**config.mk**
```make
export PLATFORM = ihp-sg13g2
export DESIGN_NAME = uart_tx_fifo
export DESIGN_NICKNAME = d
export VERILOG_FILES = /design/src/rtl/uart_tx_fifo.sv
export SDC_FILE = /design/constraint.sdc
export NUM_CORES = 1
export LEC_CHECK = 0
export ABC_AREA = 0
export CAP_MARGIN = 15
export CORE_ASPECT_RATIO = 0.9
export CORE_MARGIN = 25
export CORE_UTILIZATION = 50
export CTS_CLUSTER_DIAMETER = 200
export DETAILED_ROUTE_END_ITERATION = 8
export DONT_BUFFER_PORTS = 1
export PLACE_DENSITY = 0.76
export SLEW_MARGIN = 5
export SYNTH_ARGS = -nofsm -noshare
export SYNTH_HDL_FRONTEND = slang
export SYNTH_SLANG_ARGS = --single-unit
```
**constraint.sdc**
```tcl
create_clock -name clk -period 1.93 [get_ports clk]
set_clock_uncertainty 0.2 [all_clocks]
set_input_delay 0.193 -clock clk [delete_from_list [all_inputs] [get_ports clk]]
set_output_delay 0.193 -clock clk [all_outputs]
set_load 0.02 [all_outputs]
```
**src/rtl/uart_tx_fifo.sv**
```systemverilog
// uart_tx_fifo: FIFO-buffered UART transmitter with per-frame latched config and drain interrupt.
module uart_tx_fifo #(
  parameter int DATA_W = 8,
  parameter int DEPTH = 8,
  parameter int DIV_W = 16
) (
  input  logic                      clk,
  input  logic                      reset,
  input  logic [DIV_W-1:0]          baud_div,
  input  logic                      parity_en,
  input  logic                      parity_odd,
  input  logic                      two_stop,
  input  logic                      wr_en,
  input  logic [DATA_W-1:0]         wr_data,
  output logic                      full,
  output logic                      empty,
  output logic [$clog2(DEPTH):0]    level,
  output logic                      overflow,
  output logic                      busy,
  output logic                      uart_out,
  output logic                      transmission_interrupt
);
  localparam int AW = $clog2(DEPTH);
  localparam logic [2:0] IDLE = 3'd0, START = 3'd1, DATA = 3'd2, PARITY = 3'd3, STOP = 3'd4;
  logic [DATA_W-1:0] mem [DEPTH];
  logic [AW-1:0] wr_ptr_q, wr_ptr_d, rd_ptr_q, rd_ptr_d;
  logic [AW:0] level_q, level_d;
  logic full_q, full_d, empty_q, empty_d, ovf_q, ovf_d, irq_q, irq_d, out_q, out_d;
  logic [2:0] state_q, state_d;
  logic [DIV_W-1:0] cnt_q, cnt_d, div_q, div_d, div_new;
  logic [DATA_W-1:0] sh_q, sh_d, head;
  logic [3:0] bit_q, bit_d;
  logic par_en_q, par_en_d, par_bit_q, par_bit_d, stop2_q, stop2_d;
  logic push, pop, tick;
  assign head = mem[rd_ptr_q];
  assign div_new = (baud_div == '0) ? DIV_W'(1) : baud_div;
  assign push = wr_en & ~full_q;
  assign tick = cnt_q == '0;
  assign pop = ~empty_q & ((state_q == IDLE) | ((state_q == STOP) & tick & ~stop2_q));
  assign full = full_q;
  assign empty = empty_q;
  assign level = level_q;
  assign overflow = ovf_q;
  assign busy = state_q != IDLE;
  assign uart_out = out_q;
  assign transmission_interrupt = irq_q;
  always_comb begin
    wr_ptr_d = wr_ptr_q + AW'(push);
    rd_ptr_d = rd_ptr_q + AW'(pop);
    level_d = level_q + (AW+1)'(push) - (AW+1)'(pop);
    full_d = level_d == (AW+1)'(DEPTH);
    empty_d = level_d == '0;
    ovf_d = wr_en & full_q;
    state_d = state_q;
    cnt_d = cnt_q;
    div_d = div_q;
    sh_d = sh_q;
    bit_d = bit_q;
    par_en_d = par_en_q;
    par_bit_d = par_bit_q;
    stop2_d = stop2_q;
    out_d = out_q;
    irq_d = 1'b0;
    if (pop) begin
      state_d = START;
      div_d = div_new;
      cnt_d = div_new - 1'b1;
      sh_d = head;
      bit_d = '0;
      par_en_d = parity_en;
      par_bit_d = ^head ^ parity_odd;
      stop2_d = two_stop;
      out_d = 1'b0;
    end else if (state_q != IDLE && !tick) begin
      cnt_d = cnt_q - 1'b1;
    end else if (state_q != IDLE) begin
      cnt_d = div_q - 1'b1;
      case (state_q)
        START: begin
          state_d = DATA;
          out_d = sh_q[0];
        end
        DATA: if (bit_q == 4'(DATA_W-1)) begin
          state_d = par_en_q ? PARITY : STOP;
          out_d = par_en_q ? par_bit_q : 1'b1;
        end else begin
          bit_d = bit_q + 1'b1;
          sh_d = sh_q >> 1;
          out_d = sh_q[1];
        end
        PARITY: begin
          state_d = STOP;
          out_d = 1'b1;
        end
        default: if (stop2_q) stop2_d = 1'b0;
        else begin
          state_d = IDLE;
          irq_d = 1'b1;
        end
      endcase
    end
  end
  always_ff @(posedge clk) begin
    if (reset && push) mem[wr_ptr_q] <= wr_data;
  end
  always_ff @(posedge clk) begin
    if (!reset) begin
      wr_ptr_q <= '0;
      rd_ptr_q <= '0;
      level_q <= '0;
      full_q <= 1'b0;
      empty_q <= 1'b1;
      ovf_q <= 1'b0;
      irq_q <= 1'b0;
      out_q <= 1'b1;
      state_q <= IDLE;
      cnt_q <= '0;
      div_q <= DIV_W'(1);
      sh_q <= '0;
      bit_q <= '0;
      par_en_q <= 1'b0;
      par_bit_q <= 1'b0;
      stop2_q <= 1'b0;
    end else begin
      wr_ptr_q <= wr_ptr_d;
      rd_ptr_q <= rd_ptr_d;
      level_q <= level_d;
      full_q <= full_d;
      empty_q <= empty_d;
      ovf_q <= ovf_d;
      irq_q <= irq_d;
      out_q <= out_d;
      state_q <= state_d;
      cnt_q <= cnt_d;
      div_q <= div_d;
      sh_q <= sh_d;
      bit_q <= bit_d;
      par_en_q <= par_en_d;
      par_bit_q <= par_bit_d;
      stop2_q <= stop2_d;
    end
  end
endmodule

```
# [Yosys cells after proc, flatten, opt, wreduce, memory -nomap -nowiden]
# Memory sizes are Yosys's and may differ from the RTL's. A register that Yosys moved wholly into a read port is not among the register bits.
# Cells that the tools add are included.
[op_classes] addsub=8 multipliers=0 div=0 order_cmp=0 n_eq_ne=13 shifts=0 mux=30 bitwise_logic=14 reduce_logical=22
[op_table] operator="2-to-1 mux 16 bit" n=4
[op_table] operator="subtractor 16 x 1 -> 16 bit (second input constant)" n=3
[op_table] operator="2-to-1 mux 8 bit" n=5
[op_table] operator="zero test 16 bit" n=2
[op_table] operator="AND reduction 4 bit" n=4
[op_table] operator="2-to-1 mux 1 bit" n=15
[op_table] operator="2-to-1 mux 3 bit" n=4
[op_table] operator="one-hot mux 3 bit (3 select lines)" n=1
[op_table] operator="parity 8 bit" n=1
[op_table] operator="inverter 1 bit" n=7
[op_table] operator="OR reduction 7 bit" n=1
[op_table] operator="adder 3 x 1 -> 3 bit" n=2
[op_table] operator="equality test 3 x 2 -> 1 bit (second input constant)" n=2
[op_table] operator="!= test 2 bit (second input constant)" n=3
[op_table] operator="AND reduction 3 bit" n=2
[op_table] operator="nonzero test 3 bit" n=2
[op_table] operator="AND 1 bit" n=5
[op_table] operator="!= test 5 x 1 -> 1 bit (second input constant)" n=1
[op_table] operator="adder 4 x 1 -> 4 bit" n=1
[op_table] operator="adder 4 x 1 -> 4 bit (second input constant)" n=1
[op_table] operator="equality test 4 x 3 -> 1 bit (second input constant)" n=1
[op_table] operator="equality test 4 bit (second input constant)" n=1
[op_table] operator="zero test 4 bit" n=1
[op_table] operator="!= test 4 x 1 -> 1 bit (second input constant)" n=1
[op_table] operator="15 further kinds" n=17
[word_totals] register_bits=65 latch_bits=0 mem_bits_rw=64 rom_bits=0 in_bits=30 output_inout_bits=10 elab_cells=105 memories=1
[memory_table] memory="mem" words=8 width=8 rd=1 rd_ports_with_merged_regs=1 write_ports=1 line_no="25" source="logic [DATA_W-1:0] mem [DEPTH];"

# [Logic depth before layout (Yosys ltp)]
# Gate-level depths: netlist (run 1).
[depth] word_depth=7 ltp_mapped=13 ltp_nobuf=8

# [Worst setup path before layout (run 1)]
# No wires, ideal clock.
[synth_path] path_type="flip-flop to flip-flop" startpoint="reg state_q[0]" endpoint="reg cnt_q[8]" setup_time_ns=0.128 arrival_ns=1.569 t_required_ns=1.602 path_slack_ns=0.033 path_stages_with_launch=14 path_buffers=5 synth_period_minus_slack_ns=1.897 path_cell_list="dfrbpq_1 -> buf_16 -> or3_1 -> buf_4 -> nor2_1 -> buf_4 -> mux2_1 -> or3_1 -> buf_4 -> a221oi_1 -> buf_4 -> nand2_2 -> mux2_1 -> o21ai_1"
[synth_between] elab_chain_len=6 word_cells_on_any_way=11 cone_classes="eq/ne: 1; mux: 2; bitwise: 4; reduce/logical: 4"
[synth_rtl] item="from (decl)" line_no="29" source="logic [2:0] state_q, state_d;"
[synth_rtl] item="from (signal assigned)" line_no="133" source="state_q <= state_d;"
[synth_rtl] item="equality test 3 bit" line_no="39" source="assign pop = ~empty_q & ((state_q == IDLE) | ((state_q == STOP) & tick & ~stop2_q));"
[synth_rtl] item="AND 1 bit (2 in a row)" line_no="39"
[synth_rtl] item="bitwise OR 1 bit" line_no="39"
[synth_rtl] item="AND 1 bit" line_no="39"
[synth_rtl] item="nonzero test 3 bit (no source line) or 2-to-1 mux 16 bit (tied branches)"
[synth_rtl] item="to (signal assigned)" line_no="134" source="cnt_q <= cnt_d;"
[synth_rtl] item="to (decl)" line_no="30" source="logic [DIV_W-1:0] cnt_q, cnt_d, div_q, div_d, div_new;"
# Several ways; a longest one is shown, not always the timed one.
# A chain may end at the register's enable or synchronous reset.

# [Worst setup path after layout (run 1)]
[layout_path] startpoint="reg cnt_q[5]" endpoint="reg cnt_q[9]"
[layout_between] elab_chain_len=6 word_cells_on_any_way=11 cone_classes="add/sub: 1; mux: 2; bitwise: 4; reduce/logical: 4"
[layout_rtl] item="branches (longest 6 deep; another with subtractor 16 x 1 -> 16 bit)"
# Several ways; the timed one is not identified.

==> impl_metrics.toml, run 1 <==
[run_status]
status = "complete, but fails checks"
violations = "max-fanout violations"

[routing]
antenna_left = 0
finalWirelength_microns = 24500
drt_pass1_iterations = 4
wire_per_inst_microns = 26.5
drcViolationCount = 0
vias = 5555
viasPerCell = 6.02
drtIter0Drc = 286

[cts]
cts_tree = "done"
htree_levels = 5
cts_made_buffers = 49
cts_root_buf = "buf_8"
clk_pin_slew_ns = 0.02
clock_path_buffers = 3
clk_latency_ns = 0.37
clock-sinks = 129

[power]
total_power_mw = 11.7
p_seq_share_pct = 42.4
pwr-share-clk_pct = 29.6
leakagePower_nw = 712
cellPowerDensity_nw_per_um2 = 726
p_sw_share_pct = 25.9
p_int_mw = 8.64
irDropWorstVdd_mv = 23.6
p_sw_mw = 3.02
combPwrFrac_pct = 28.0

[synth]
syn_area_per_cell_sq_um = 18.9
ys_ff_latch = 129
synth_xor_area_share_pct = 2.90
synth_ff_type = "dfrbpq_1"
synth_mux_area_share_pct = 18.9
ys_types = 42
yosys_warnings = 1
synth_comb_area_leader = "multiplexers"
seq_area_frac_synth_pct = 48.5
yosys.area_share.simple_pct = 15.8
synth_area_sq_um = 13000
postSynthCellCount = 688
synth-compound-area-share_pct = 8.04

[timing]
finalSetupViolCount = 0
period_share_pct = 97.4
hold_ws_ns = 0.0391
fin_crit_ns = 1.88
finalMaxSlewViolations = 0
final_hold_viol_count = 0
tightest_slew_ns = 0.332
max_freq_mhz = 532
maxSlewHeadroom_pct = 86.8
drv_fanout = 1
finalSetupTns_ns = 0
rsz0062_at_grt = "true"

[floorplanning]
num_rows = 40
dieArea_sq_um = 44700
die_h_microns = 203
core_area_sq_um = 25600
start_util_pct = 50.9
ios = 40
taps = 0
die_w_microns = 220

[placement]
dp.cells = 828
dp_hpwl_microns = 16900
portBuffers = 0
gp_congestion = 0.477

[setup_path]
path_class = "register to register"
rr_startpoint = "cnt_q[5]$_SDFFE_PN0P_"
reg2reg_slack_ns = 0.05
end_kind = "register"
worstPathRequired_ns = 1.97
path_max_fanout = 4
r2r_cells = 10
arrival_ns = 1.92
reg2reg_to = "cnt_q[9]$_SDFFE_PN0P_"
start_kind = "register"

[global_routing]
grt_util_all_layers_pct = 7.43
antenna_found_initial = 0
grt_pass1_wl_microns = 38300
grt_util_metal2_pct = 18.8
global_route.overflow_total = 0
grt_max_degree = 18
metal3_usage_pct = 11.6
top_usage_layer = "Metal2"
metal4_usage_pct = 0.0878
grt_pass1_vias = 5770

[layout]
syn_to_final_growth_pct = 23.3
layout_common_cells = "129 x dfrbpq_1, 129 x tiehi, 101 x mux2_1, 69 x nand2_1"
layout.nets = 954
finish.utilization_pct = 62.7
layout-drive-gt1-share_pct = 10.9
antenna-diode-count = 0
instances_no_fill = 923

[min_path]
worstHoldPathCells = 4
hp-start = "baud_div[8]"
hold-path-endpoint = "cnt_q[8]$_SDFFE_PN0P_"
hold_path_class = "input pin to register"

[run]
drv_cap = 0
## Yosys cell counts (10+ instances only)
cell type / instances / area [sq um]
dfrbpq_1: 129 / 6320
buf_1: 33 / 240
a21oi_1: 47 / 426
xnor2_1: 15 / 218
o21ai_1: 34 / 308
nand3_1: 23 / 209
xor2_1: 11 / 160
nor3_1: 17 / 154
nand2_1: 69 / 501
nor2_1: 60 / 435
buf_4: 16 / 232
and2_1: 10 / 90.7
a22oi_1: 10 / 108
mux4_1: 16 / 610
mux2_1: 101 / 1830
inv_1: 12 / 65.3
## power by group through the flow
stage / clock network (mW) / logic, mW / registers [mW]
2_1_floorplan: 0 / 2.52 / 4.86
3_3_place_gp: 0 / 2.96 / 4.95
3_5_place_dp: 0 / 3.01 / 4.97
4_1_cts: 3.48 / 3.14 / 4.94
5_1_grt: 3.63 / 3.57 / 5.00
6_report: 3.45 / 3.27 / 4.94
## critical path, cell delays in order (launching register included)
cell and delay, ns:
dfrbpq_1 0.18, or4_1 0.23, nor4_2 0.15, buf_2 0.13, a21oi_2 0.08, or3_1 0.19, a221oi_1 0.18, buf_1 0.12
a221oi_1 0.07, o21ai_1 0.14, a21oi_1 0.09
## area by class of cell
type	count	area, sq um
multi-input cells	484	5970
clock inverters	1	5.44
inverters	13	76.2
clock buffers	49	1500
fillers	1229	9550
repair buffers	118	1250
flip-flops and latches	129	6320
tie cells	129	936
## cell families (layout without fill, tap and decap cells)
| logic type | count (synthesis) | count (layout) |
|---|---|---|
| other cells | 1 | 129 |
| xor+xnor | 26 | 26 |
| compound gates | 106 | 106 |
| flops | 129 | 129 |
| simple gates | 234 | 234 |
| mux | 118 | 118 |
| buf+inv | 74 | 181 |
## worst max-delay path by stage
stage | startpoint | slack, ns | to
finish | cnt_q[5]$_SDFFE_PN0P_ | 0.05 | cnt_q[9]$_SDFFE_PN0P_
floorplan | state_q[0]$_SDFFE_PN0P_ | 0.03 | cnt_q[8]$_SDFFE_PN0P_
CTS | cnt_q[4]$_SDFFE_PN0P_ | 0.02 | cnt_q[8]$_SDFFE_PN0P_
detailed placement | cnt_q[15]$_SDFFE_PN0P_ | -0.004 | cnt_q[15]$_SDFFE_PN0P_
global placement | cnt_q[15]$_SDFFE_PN0P_ | 0.07 | cnt_q[7]$_SDFFE_PN0P_
global route | cnt_q[5]$_SDFFE_PN0P_ | -0.05 | cnt_q[9]$_SDFFE_PN0P_
## per-layer routing
metal   vias up  share of wire (%)  wire length, microns
Metal5        -              0.090                    22
Metal4        6                3.5                   866
Metal3      169                 42                 10200
Metal2     2511                 55                 13400
Metal1     2869                  -                     -
## registers in the layout, indices dropped and copies added, names as in the netlist
register and cells:
full 1, par_bit_q 1, uart_out 1, overflow 1, div_q 16, transmission_interrupt 1
par_en_q 1, state_q 3, sh_q 8, stop2_q 1, cnt_q 16, level 4
rd_ptr_q 3, mem 64, empty 1, wr_ptr_q 3, bit_q 4
## per-stage QoR
step                cell area [sq um]  worst slack, ns
global placement                13900           0.0710
CTS                             15900           0.0176
floorplan                       14000           0.0332
global route                    16100          -0.0471
finish                          16100           0.0495
detailed placement              13900         -0.00433
## timing repair
item                                    CTS  global route
pin swaps                                 1            14
setup buffers                             2            10
resized for setup                         1            14
hold buffers                             31             0
endpoints found under the setup margin    1            30
hold endpoints to repair                120             0
gates cloned                              0             0
Power figures use the tool's default switching activity.
==> inputs of run 2 (changes only) <==
--- a/config.mk
+++ b/config.mk
@@ -10,6 +10,7 @@
 export CORE_ASPECT_RATIO = 0.9
 export CORE_MARGIN = 25
 export CORE_UTILIZATION = 50
+export CTS_BUF_LIST = sg13g2_buf_4
 export CTS_CLUSTER_DIAMETER = 200
 export DETAILED_ROUTE_END_ITERATION = 8
 export DONT_BUFFER_PORTS = 1
==> run 2 against run 1 <==
Routed wire length decreased by 1.0%. Worst hold slack got worse by 0.016 ns. Sequential cell count unchanged. Cell count increased by 0.33%. Largest power group unchanged. Setup slack got worse by 0.028 ns. Highest routed layer is now Metal4. The run still ends with max-fanout violations unresolved. Via count decreased by 0.67%.
==> impl_metrics.toml, run 2 (synthesis results as in run 1) <==
[run_status]
status = "complete, but fails checks"
violations = "max-fanout violations"

[placement]
pre_cts_ws_ns = -0.00433
dp.cells = 828
gp_congestion = 0.477
place_area_sq_um = 13900
portBuffers = 0
dp_hpwl_microns = 16900

[global_routing]
grt_util_all_layers_pct = 7.23
global_route.overflow_total = 0
grt_max_degree = 18
antenna_found_initial = 0
grt_pass1_wl_microns = 37700
grt_pass1_vias = 5737

[power]
p_sw_share_pct = 27.8
irDropWorstVdd_mv = 14.5
leakagePower_nw = 729
p_seq_share_pct = 49.7
p_sw_mw = 2.76
p_int_mw = 7.15
combPwrFrac_pct = 33.6
cellPowerDensity_nw_per_um2 = 645
total_power_mw = 9.91
pwr-share-clk_pct = 16.6

[routing]
drt_pass1_iterations = 4
wire_per_inst_microns = 26.2
vias = 5518
viasPerCell = 5.96
metal2Wirelength_microns = 13300
metal4_length_microns = 697
antenna_left = 0
metal3WireLength_microns = 10300
drtIter0Drc = 277
drcViolationCount = 0
finalWirelength_microns = 24200

[setup_path]
end_kind = "register"
cpMaxStageDelayCell = "or4_1"
r2r_cells = 10
worstPathRequired_ns = 1.99
worstPathCellList = "or4_1 > nor4_2 > buf_2 > a21oi_2 > or3_1 > a221oi_1 > buf_1 > a221oi_1 > o21ai_1 > a21oi_1"
arrival_ns = 1.97
reg2reg_slack_ns = 0.02
path_class = "register to register"
rr_startpoint = "cnt_q[5]$_SDFFE_PN0P_"
timing.critical_path.mode_cell = "a221oi_1"
reg2reg_to = "cnt_q[9]$_SDFFE_PN0P_"
cpPeakStageDelay_ns = 0.23
start_kind = "register"
path_max_fanout = 4

[layout]
instances_no_fill = 926
syn_to_final_growth_pct = 17.8
stdcell_area_sq_um = 15400
antenna-diode-count = 0
layout_common_cells = "129 x dfrbpq_1, 129 x tiehi, 100 x mux2_1, 69 x nand2_1, 60 x buf_1"
largest_reg_flops = 64
layout.nets = 957
finish.utilization_pct = 59.9
layout-drive-gt1-share_pct = 11.1
top_register = "mem"
final.fill_count = 1302
reg.largest.list = "mem (64), cnt_q (16), div_q (16)"

[min_path]
hold_path_class = "input pin to register"
hold-path-endpoint = "cnt_q[3]$_SDFFE_PN0P_"
hp-start = "baud_div[3]"
worstHoldPathCells = 5

[timing]
max_freq_mhz = 524
tightest_slew_ns = 0.324
maxSlewHeadroom_pct = 87.1
finalSetupViolCount = 0
drv_fanout = 1
fin_crit_ns = 1.91
period_share_pct = 98.9
final_hold_viol_count = 0
finalMaxSlewViolations = 0
setup_slack_ns = 0.0220

[cts]
clock_path_buffers = 3
clk_latency_ns = 0.40
cts_root_buf = "buf_4"
htree_levels = 5
cts_tree = "done"
clock-sinks = 129
clk_pin_slew_ns = 0.04
cts_made_buffers = 49

[floorplanning]
dieArea_sq_um = 44700
die_w_microns = 220
taps = 0
core_area_sq_um = 25600
start_util_pct = 50.9
num_rows = 40
ios = 40
die_h_microns = 203

[run]
drv_cap = 0
[run 2: routing by layer]
metal	track usage, %	vias to the layer above	share of wire, %
Metal2	18.1	2513	55
Metal3	11.4	135	42
Metal5	0	-	0
Metal4	0.127	0	2.9
Metal1	-	2870	-
[run 2: final cells by class]
cell class	instances	area, sq um	area share (%)
Inverter	13	76.2	0.496
Clock buffer	49	711	4.63
Clock inverter	1	5.44	0.0355
Sequential cell	129	6320	41.2
Timing Repair Buffer	121	1320	8.59
Multi-Input combinational cell	484	5980	39.0
Tie cell	129	936	6.10
[run 2: how the worst max path moves through the flow]
stage,endpoint,slack (ns),start,cells past startpoint
2_1_floorplan,cnt_q[8]$_SDFFE_PN0P_,0.03,state_q[0]$_SDFFE_PN0P_,13
3_3_place_gp,cnt_q[7]$_SDFFE_PN0P_,0.07,cnt_q[15]$_SDFFE_PN0P_,9
3_5_place_dp,cnt_q[15]$_SDFFE_PN0P_,-0.004,cnt_q[15]$_SDFFE_PN0P_,9
4_1_cts,cnt_q[5]$_SDFFE_PN0P_,0.008,cnt_q[5]$_SDFFE_PN0P_,9
5_1_grt,cnt_q[9]$_SDFFE_PN0P_,-0.05,cnt_q[5]$_SDFFE_PN0P_,10
6_report,cnt_q[9]$_SDFFE_PN0P_,0.02,cnt_q[5]$_SDFFE_PN0P_,10
[run 2: power groups by stage]
stage	clock [mW]	combinational, mW	sequential [mW]
finish	1.65	3.33	4.93
CTS	1.66	3.11	4.93
global placement	0	2.96	4.95
floorplan	0	2.52	4.86
detailed placement	0	3.01	4.97
global route	1.81	3.63	4.98
[run 2: critical path: cells and delay by family (launching register included)]
kind,cells,cell delay (ns)
flops,1,0.18
compound gates,5,0.58
buf+inv,2,0.26
simple gates,3,0.57
[run 2: repair_timing]
| item | 4_1_cts | 5_1_grt |
|---|---|---|
| pin swaps | 5 | 14 |
| hold endpoints to repair | 120 | 0 |
| endpoints found under the setup margin | 1 | 33 |
| gates resized for setup | 3 | 19 |
| hold buffers | 32 | 0 |
| setup buffers | 1 | 13 |
[run 2: metrics by stage]
stage / TNS (ns) / hold slack, ns
floorplan: 0 / 0.0554
global placement: 0 / 0.0662
detailed placement: -0.00433 / 0.0709
CTS: 0 / 0.00114
global route: -0.216 / 0.0202
finish: 0 / 0.0232
==> inputs of run 3 (changes only) <==
--- a/config.mk
+++ b/config.mk
@@ -14,7 +14,7 @@
 export CTS_CLUSTER_DIAMETER = 200
 export DETAILED_ROUTE_END_ITERATION = 8
 export DONT_BUFFER_PORTS = 1
-export PLACE_DENSITY = 0.76
+export PLACE_DENSITY = 0.7
 export SLEW_MARGIN = 5
 export SYNTH_ARGS = -nofsm -noshare
 export SYNTH_HDL_FRONTEND = slang
==> run 3 against run 2 <==
The flow still finishes with violations (max-fanout violations). Critical path depth shrank 1. Clock power is essentially flat. Via count grew 2.0%. Non-clock buffer count grew 6. First-iteration DRC count grew 27%. Combinational power grew 1%. Sequential cell count is the same. Sequential share of layout area is essentially flat. Critical path type unchanged.
==> impl_metrics.toml, run 3 (synthesis results as in run 1) <==
[layout]
layout-drive-gt1-share_pct = 10.6
top_register = "mem"
final_common_cell = "tiehi"
antenna-diode-count = 0
syn_to_final_growth_pct = 17.8
layout.nets = 963
largest_reg_flops = 64
reg.largest.list = "mem (64), cnt_q (16), div_q (16)"
layout_common_cells = "129 x tiehi, 126 x dfrbpq_1, 98 x mux2_1, 77 x buf_1, 68 x nand2_1"

[setup_path]
path_max_fanout = 5
worstPathRequired_ns = 1.98
reg2reg_to = "cnt_q[13]$_SDFFE_PN0P_"
crit_path_start = "empty$_SDFF_PN1_"
reg2reg_slack_ns = 0.05
r2r_cells = 9
end_kind = "register"
rr_startpoint = "empty$_SDFF_PN1_"
arrival_ns = 1.93
path_class = "register to register"
start_kind = "register"

[power]
total_power_mw = 9.95
leakagePower_nw = 734
irDropWorstVdd_mv = 5.31
cellPowerDensity_nw_per_um2 = 648

[placement]
dp_hpwl_microns = 18500
gp_congestion = 0.477
pre_cts_ws_ns = -0.0300
portBuffers = 0

[routing]
metal3WireLength_microns = 11300
antenna_left = 0
metal4_length_microns = 551
wire_per_inst_microns = 27.3
drcViolationCount = 0
vias = 5628
drt_pass1_iterations = 4
metal2Wirelength_microns = 13500
drtIter0Drc = 352
finalWirelength_microns = 25500
viasPerCell = 6.04

[timing]
finalMaxSlewViolations = 0
final_hold_viol_count = 0
period_share_pct = 97.5
rsz0062_at_grt = "true"
maxSlewHeadroom_pct = 86.3
fin_crit_ns = 1.88
drv_fanout = 1
setup_slack_ns = 0.0486
max_freq_mhz = 532
hold_ws_ns = 0.0278
finalSetupViolCount = 0
finalSetupTns_ns = 0
tightest_slew_ns = 0.344

[global_routing]
antenna_found_initial = 0
global_route.overflow_total = 0
grt_pass1_wl_microns = 39200
grt_pass1_vias = 5789
grt_max_degree = 18
grt_util_all_layers_pct = 7.57

[cts]
cts_root_buf = "buf_4"
clk_pin_slew_ns = 0.04
clock-sinks = 129
clk_latency_ns = 0.39
cts_made_buffers = 49
htree_levels = 5
clock_path_buffers = 3
cts_tree = "done"

[floorplanning]
num_rows = 40
core_area_sq_um = 25600
die_h_microns = 203
ios = 40
taps = 0
dieArea_sq_um = 44700
die_w_microns = 220
start_util_pct = 50.9

[min_path]
worstHoldPathCells = 6
hold_path_class = "input pin to register"
hold-path-endpoint = "cnt_q[10]$_SDFFE_PN0P_"
hp-start = "baud_div[10]"

[run]
drv_cap = 0

[run_status]
status = "complete, but fails checks"
violations = "max-fanout violations"
-- run 3: worst max path at each step --
stage,to,slack [ns],cells after the start
after detailed placement,cnt_q[5]$_SDFFE_PN0P_,-0.03,9
after global placement,full$_SDFF_PN0_,0.03,10
after floorplan,cnt_q[8]$_SDFFE_PN0P_,0.03,13
after CTS,cnt_q[15]$_SDFFE_PN0P_,0.003,10
after global routing,cnt_q[15]$_SDFFE_PN0P_,-0.02,9
final,cnt_q[13]$_SDFFE_PN0P_,0.05,9
-- run 3: power by group --
group | switching [mW] | internal [mW] | total [mW]
Clock | 0.720 | 0.925 | 1.65
Sequential | 0.331 | 4.60 | 4.93
Combinational | 1.76 | 1.61 | 3.37
Total | 2.81 | 7.14 | 9.95
-- run 3: what timing repair did --
action                     4_1_cts  5_1_grt
pin swaps                        5       19
hold buffers                    31        1
gates resized for setup          2       20
gates cloned                     0        0
hold endpoints to repair       125        1
setup endpoints to repair        6       49
setup buffers                    6       10
-- run 3: cell type report --
cell class | instances | area [sq um]
clock buffers | 49 | 711
fillers | 1272 | 10300
clock inverters | 1 | 5.44
multi-input cells | 484 | 5990
flip-flops and latches | 129 | 6330
inverters | 13 | 76.2
repair buffers | 127 | 1310
tie cells | 129 | 936
-- run 3: routing by layer --
layer   vias up  global-route usage [%]  share of wire, %
Metal2     2623                    18.3                53
Metal1     2887                       -                 -
Metal5        -                       0              0.17
Metal4        3                  0.0975               2.2
Metal3      115                    12.5                44
-- run 3: critical path, cell delays in order (launching register included) --
cell and delay [ns]:
dfrbpq_1 0.20, or3_1 0.20, buf_1 0.13, o21ai_1 0.15, and4_1 0.20, mux2_1 0.14, and4_2 0.25, buf_2 0.10
xnor2_1 0.09, a21oi_1 0.08
-- run 3: metrics by stage --
stage	instances	utilization, %	cell area, sq um
finish	932	59.9	15400
global route	932	59.9	15400
CTS	919	59.2	15200
detailed placement	832	54.2	13900
global placement	832	54.2	13900
floorplan	816	-	14000
